## src/rtl/demux_1to3_buffered.sv

```systemverilog
// demux_1to3_buffered: routes one input to one of three single-entry valid/ready channels, dropping and counting illegal selects.
module demux_1to3_buffered #(
  parameter int WIDTH = 32,
  parameter int CNT_W = 8
) (
  input  logic             clk,
  input  logic             rst,
  input  logic [WIDTH-1:0] in_data,
  input  logic [1:0]       in_select,
  input  logic             in_valid,
  output logic             in_ready,
  output logic [WIDTH-1:0] out_data_0,
  output logic [WIDTH-1:0] out_data_1,
  output logic [WIDTH-1:0] out_data_2,
  output logic             out_valid_0,
  output logic             out_valid_1,
  output logic             out_valid_2,
  input  logic             out_ready_0,
  input  logic             out_ready_1,
  input  logic             out_ready_2,
  output logic             drop_pulse,
  output logic [CNT_W-1:0] drop_count
);
  logic [WIDTH-1:0] data_q [3];
  logic [WIDTH-1:0] data_d [3];
  logic [2:0]       valid_q, valid_d, out_ready;
  logic [3:0]       rdy_sel;
  logic             accept, drop_pulse_q, drop_pulse_d;
  logic [CNT_W-1:0] drop_count_q, drop_count_d;
  assign out_ready = {out_ready_2, out_ready_1, out_ready_0};
  // Select 3 always accepts so an illegal request can never stall the producer.
  assign rdy_sel  = {1'b1, ~valid_q | out_ready};
  assign in_ready = rdy_sel[in_select];
  assign accept   = in_valid && in_ready;
  always_comb begin
    data_d       = data_q;
    valid_d      = valid_q & ~out_ready;
    drop_pulse_d = accept && (in_select == 2'b11);
    drop_count_d = (drop_pulse_d && !(&drop_count_q)) ? drop_count_q + 1'b1 : drop_count_q;
    for (int k = 0; k < 3; k++) begin
      if (accept && in_select == 2'(k)) begin
        valid_d[k] = 1'b1;
        data_d[k]  = in_data;
      end
    end
  end
  always_ff @(posedge clk) begin
    if (rst) begin
      valid_q      <= '0;
      data_q       <= '{default: '0};
      drop_pulse_q <= 1'b0;
      drop_count_q <= '0;
    end else begin
      valid_q      <= valid_d;
      data_q       <= data_d;
      drop_pulse_q <= drop_pulse_d;
      drop_count_q <= drop_count_d;
    end
  end
  assign out_data_0  = data_q[0];
  assign out_data_1  = data_q[1];
  assign out_data_2  = data_q[2];
  assign out_valid_0 = valid_q[0];
  assign out_valid_1 = valid_q[1];
  assign out_valid_2 = valid_q[2];
  assign drop_pulse  = drop_pulse_q;
  assign drop_count  = drop_count_q;
endmodule
```

## config.mk

```make
export PLATFORM = asap7
export DESIGN_NAME = demux_1to3_buffered
export DESIGN_NICKNAME = d
export VERILOG_FILES = /design/src/rtl/demux_1to3_buffered.sv
export SDC_FILE = /design/constraint.sdc
export NUM_CORES = 1
export LEC_CHECK = 0
export BUFFER_PORTS_ARGS = -buffer_cell BUFx3_ASAP7_75t_R
export CAP_MARGIN = 25
export CORE_MARGIN = 1.2
export CORE_UTILIZATION = 40
export CORNER = BC
export CTS_BUF_LIST = BUFx2_ASAP7_75t_R BUFx4_ASAP7_75t_R BUFx8_ASAP7_75t_R
export CTS_CLUSTER_DIAMETER = 20
export DETAILED_ROUTE_END_ITERATION = 16
export GPL_TIMING_DRIVEN = 0
export PLACE_DENSITY = 0.65
export SLEW_MARGIN = 20
export SYNTH_ARGS = -nofsm -noshare
export SYNTH_HDL_FRONTEND = slang
export SYNTH_SLANG_ARGS = --single-unit
```

## constraint.sdc

```tcl
# times in ps, capacitances in fF
create_clock -name clk -period 190 [get_ports clk]
set_clock_uncertainty 20 [all_clocks]
set_input_delay 19 -clock clk [delete_from_list [all_inputs] [get_ports clk]]
set_output_delay 19 -clock clk [all_outputs]
set_load 0.5 [all_outputs]
```

==> run metrics, run 1 <==
Starting Density=41.2%; CTS clock-pin slew for the worst setup and hold paths=25 ps; CP max stage cell=DFFHQNx1; fin nets=827; peak supply drop=5.32 mV; Tcrit/Tclk final=110%; Crit Path Category=reg2out; Hold Path Cell Cnt=5; ratio of cells with drive above 1 in the final layout=61.0%; critical path, cell by cell=NOR2x1 -> NAND2x1 -> OA211x2 -> AO21x1 -> BUFx3; DRT Pass-1 Iters=3; Critical Path RT=151 ps; Die Ht=15.1 microns; status=finished with violations; worst reg2reg path endpoint=out_data_0[23]; DPL Wire Length=1.19 mm; per-cell routed wire length=1.97 microns; number of synthesized register bits=108; Crit. End Element=primary output; CTS max path bufs=2; Pwr Density=18500 nW/um^2; Sink Count=108; CTS Buf Count=9; failing checks=setup timing; Max-cap violations=0; crit path DAT=170 ps; Non-Filler Instances=884; vias=5589; reg2reg setup slack=-6 ps; final hold viol count=0; DR iter-0 viols=111; Synth cell types=23; Die X=15.1 microns; Hold Crit Class=in2reg; placed cells=732; Critical Path Max Stage Delay=42 ps; CP Launch Type=flip-flop; synthesis-to-layout area growth=48.8%; Leakage Power=68.3 nW; diodes inserted=0; largest net degree at the start of global routing=19; Buf+Inv Stages, Crit Path=1; CTS root buffer=BUFx4; cell area after synthesis=64.7 sq um; Final Setup Violations=47; Worst Setup Slack, final=-19.4 ps; register area share after synthesis=48.7%; R2R depth=7; Cell Area, Placed=80.1 sq um; all-layer global routing usage=9.04%; Post-Route WL=1.74 mm; HP Start=in_data[5]; DRC violations left=0; Die ar.=229 sq um; hold path endpoint=out_data_1[5]; CTS tree=built; minimum clock period=209 ps; vias per cell=6.32; GRT Residual Overflow=0; fin area=96.2 sq um; Rel. slew slack=87.9%; Synthesized Nets=534; Critical Path Start=valid_q[1]; vias in the first global route=5365; worst-path maximum fanout=3; Final Power=1.78 mW; Hold Slack=3.66 ps; fmax=4.78 GHz; CP top delay family=compound AO/OA/AOI/OAI gates; RR Startpoint=valid_q[0]; Post-DRT Antenna Nets=0; first-pass GRT wire length=2.64 mm; Clock H-tree levels=3; final slew viol count=0; RSZ-0062 raised after global routing=yes; worst skew pair latency=50 ps; Cell Rows=46; IO buf count=146; Synth warnings=1; syn avg cell area=0.131 sq um; Synth Instances=494; Tightest Pin Transition=38.7 ps; Core Area=157 sq um; I/O Pins=149; GP Congestion=0.547
-- Yosys cell counts, drive strengths merged --
library cell  instances  share of area (%)
DFFHQN              108                 49
XNOR2                 1               0.25
OA21                  5               0.79
OAI21                 1               0.18
NOR3                  1               0.25
OA211               101                 18
AND2                  2               0.27
INV                 113                7.7
NOR2                  5               0.68
NAND3                 1               0.25
AO21                 35                4.7
OR4                   6               0.95
AOI21                 2               0.36
NAND2                66                8.9
AND3                  4               0.54
BUF                  37                6.3
OR2                   2               0.27
OR3                   3               0.41
AOI211                1               0.27
-- cell families (layout without fill, tap and decap cells) --
family                 Yosys count  count (layout)  share of synthesized area [%]
AND/OR/NAND/NOR                 90              90                           12.5
flip-flops                     108             108                           48.7
AO/OA/AOI/OAI                  145             145                           24.5
XOR/XNOR                         1               1                          0.248
buffers and inverters          150             448                           14.0
-- worst reg2reg max path: stages, from the launching register on --
cell and delay [ps]:
DFFHQNx1 45, BUFx3 16, NOR2x1 6, OR4x1 27
BUFx6f 21, BUFx12f 24, NAND2x1 10, OA211x2 20
-- per-stage QoR --
stage	setup TNS [ps]	setup slack [ps]	utilization (%)
2_1_floorplan	0	9.86	-
3_3_place_gp	0	0.920	51.1
3_5_place_dp	-1.24	-0.695	51.1
4_1_cts	-21.1	-21.1	57.9
5_1_grt	-460	-25.8	61.3
6_report	-169	-19.4	61.3
-- state kept, by name, indices dropped and copies added (netlist names) --
register	flops
valid_q	3
out_data_0	32
drop_pulse	1
out_data_2	32
out_data_1	32
drop_count	8
-- power by group --
part | switching (mW) | internal, mW | total (mW)
clock network | 0.311 | 0.162 | 0.473
registers | 0.0304 | 0.907 | 0.938
logic | 0.142 | 0.232 | 0.374
total | 0.484 | 1.30 | 1.78
-- layout by cell type (no fill, tap or decap), types with 2 or more instances in the layout --
cell type / count
DFFHQNx1: 108
OR3x1: 3
OA21x2: 5
AO21x1: 35
BUFx12f: 13
NAND2x2: 36
OA211x2: 101
NOR2x1: 5
BUFx2: 137
BUFx6f: 13
AND2x2: 2
BUFx3: 156
OR4x1: 6
INVx4: 6
INVx1: 112
AOI21x1: 2
NAND2x1: 30
AND3x1: 4
BUFx4: 9
OR2x2: 2
-- final cells by class --
type                       count  area (sq um)
fill                         825          60.7
clock inverter                 6         0.787
sequential                   108          31.5
tap                           92          2.68
inverter                     113          4.99
multi-input combinational    236          26.2
clock buffer                  10          1.09
buffer                        37          4.83
timing repair buffer         282          24.1
-- what timing repair did --
item	in CTS	in global routing
endpoints found under the hold margin	105	0
hold buffers	122	0
setup buffers	0	7
pin swaps	0	24
gates resized for setup	0	74
setup endpoints to repair	1	79
gates cloned	0	7
-- worst max-delay path by stage --
stage / cells past startpoint / endpoint / slack, ps
after floorplan: 6 / out_data_1[10] / 10
after global placement: 6 / out_data_1[13] / 0.9
after detailed placement: 6 / out_data_1[29] / -0.7
after CTS: 5 / in_ready / -21
after global routing: 5 / in_ready / -26
final: 5 / in_ready / -19
-- per-layer routing --
metal	GRT usage, %	vias to the layer above	wire, microns
M1	-	2189	-
M2	20.3	2975	692
M3	17.5	353	803
M4	3.23	72	179
M5	3.06	0	64
M6	0	0	0
M7	0	-	0
Note: power is estimated with default switching activity, not from simulation.
==> inputs of run 2 (changes only) <==
- PLACE_DENSITY: 0.65 -> 0.68
- clock period: 190 -> 180 ps (I/O delays scaled with it)
==> run 2 against run 1 <==
Net effect: the flow still finishes with violations (setup timing); critical path depth unchanged; utilization increased by 0.17 points; hold slack got worse by 0.25 ps; non-clock buffer count up 9; critical endpoint unchanged.
==> run metrics, run 2 (same netlist as run 1, synthesis figures left out) <==
status=finished with violations; failing checks=setup timing; fmax=4.89 GHz; Tcrit/Tclk final=114%; fin nets=836 (+1.1%); Post-DRT Antenna Nets=0 (unchanged); Core Area=157 sq um (unchanged); Starting Density=41.2% (unchanged); first-pass GRT wire length=2.72 mm (+3.0%); RSZ-0062 raised after global routing=yes; worst reg2reg path endpoint=out_data_1[7]; hold path endpoint=out_data_2[18]; GP Congestion=0.535 (-2.2%); worst skew pair latency=50 ps (about the same); ratio of cells with drive above 1 in the final layout=61.8% (+0.81 points); diodes inserted=0 (unchanged); Crit. End Element=primary output; Die Ht=15.1 microns (unchanged); reg2reg setup slack=-23 ps (-17 ps); I/O Pins=149 (unchanged); CP Launch Type=flip-flop; Final Setup Violations=65 (+38%); Tightest Pin Transition=31.8 ps (-6.88 ps); Final Power=1.86 mW (+4.3%); Setup WS pre-CTS=-10.2 ps (-9.53 ps); vias per cell=6.18 (-2.3%); Crit Path Category=reg2out; DR iter-0 viols=119 (+7.2%); CTS Buf Count=9 (unchanged); largest net degree at the start of global routing=18 (-1); minimum clock period=205 ps; # fillers=788 (-4.5%); Hold Path Cell Cnt=5 (unchanged); per-cell routed wire length=1.98 microns (+0.41%); Sink Count=108 (unchanged); Worst Setup Slack, final=-24.5 ps (-5.16 ps); GRT Residual Overflow=0 (unchanged); Critical Path RT=142 ps (-9 ps); DRC violations left=0 (unchanged); combinational share of power=21.3% (+0.3 points); CTS root buffer=BUFx4; vias=5517 (-1.3%); switch share=26.6% (-0.50 points); M2 WL=695 microns (+0.43%); Max-cap violations=0 (unchanged); Hold Slack=3.41 ps (-0.251 ps); final hold viol count=0 (unchanged); RR Startpoint=valid_q[1]; R2R depth=7 (unchanged); Clk pwr share=25.5% (-1.0 points); Pwr Density=19300 nW/um^2 (+4.0%); WL M4=176 microns (-1.7%); Leakage Power=69.0 nW (+1.0%); NetSw=0.495 mW (+2.4%); Cell Area, Placed=80.1 sq um (unchanged); all-layer global routing usage=9.36% (+0.32 points); synthesis-to-layout area growth=49.2%; most common cell after layout, fill and taps aside=BUFx3; vias in the first global route=5426 (+1.1%); Post-Route WL=1.77 mm (+1.4%); CTS max path bufs=2 (unchanged); CTS tree=built; Hold Crit Class=in2reg; Cell Rows=46 (unchanged); WL M3=827 microns (+3.0%); most frequent cells in the layout=BUFx3, BUFx2, INVx1; setup tns final=-1115 ps (-947 ps); IO buf count=146 (unchanged); worst-path maximum fanout=2 (-1); Reg power frac=53.2% (+0.7 points); Die X=15.1 microns (unchanged); CTS clock-pin slew for the worst setup and hold paths=23 ps (-2 ps); Clock H-tree levels=3 (unchanged); peak supply drop=5.51 mV (+3.5%); P_int=1.37 mW (+5.0%); fin area=96.5 sq um (+0.27%); Rel. slew slack=90.1% (+2.2 points); DPL Wire Length=1.18 mm (-0.17%); DRT Pass-1 Iters=4 (+1); HP Start=in_data[18]; final slew viol count=0 (unchanged); Die ar.=229 sq um (unchanged); crit path DAT=167 ps (-4 ps)
## run 2: cell types whose count changed in the layout (fill, tap and decap cells not counted), sizes merged
cell     change
BUF          +9
CKINVDC      -1
INV          +1
## run 2: layout make-up
cell class                 instances  area (sq um)  share of cell area (%)
multi-input combinational        236          26.3                    27.3
buffer                            37          4.61                    4.77
inverter                         113          4.99                    5.17
timing repair buffer             291          24.8                    25.7
clock buffer                      10          1.09                    1.13
tap                               92          2.68                    2.78
clock inverter                     6         0.467                   0.484
sequential                       108          31.5                    32.7
## run 2: how the worst max path moves through the flow
stage | startpoint | to
finish | valid_q[1] | in_ready
global route | valid_q[1] | in_ready
CTS | valid_q[1] | in_ready
detailed placement | valid_q[0] | out_data_0[18]
global placement | valid_q[1] | out_data_1[5]
floorplan | valid_q[0] | out_data_0[10]
## run 2: layer usage
| metal | GRT usage (%) | part of all wire, % | up-vias |
|---|---|---|---|
| M1 | - | - | 2207 |
| M2 | 20.6 | 39 | 2903 |
| M3 | 18.6 | 47 | 334 |
| M4 | 3.30 | 10 | 73 |
| M5 | 3.04 | 3.7 | 0 |
| M6 | 0 | 0 | 0 |
| M7 | 0 | 0 | - |
## run 2: what timing repair did
action	in CTS	in global routing
setup buffers	10	6
gates cloned	8	1
resized for setup	46	37
hold buffers	120	1
pin swaps	32	14
endpoints found under the setup margin	80	72
hold endpoints to repair	106	1
## run 2: worst max-delay path, cell delays in order, from the launching register on
cell	delay, ps
DFFHQNx1	42
NOR2x1	14
NAND2x1	7
OA211x2	25
AO21x1	16
BUFx3	12
## run 2: through the flow
stage	instances	utilization, %
finish	893	61.5
global route	893	61.5
CTS	886	60.0
detailed placement	732	51.1
global placement	732	51.1
floorplan	494	-
## run 2: power by group through the flow
stage                     combinational [mW]  clock (mW)  sequential (mW)
final                                  0.396       0.476            0.990
after global routing                   0.414       0.501            0.993
after CTS                              0.383       0.476            0.987
after detailed placement               0.302           0             1.02
after global placement                 0.299           0             1.02
after floorplan                        0.177           0             1.02
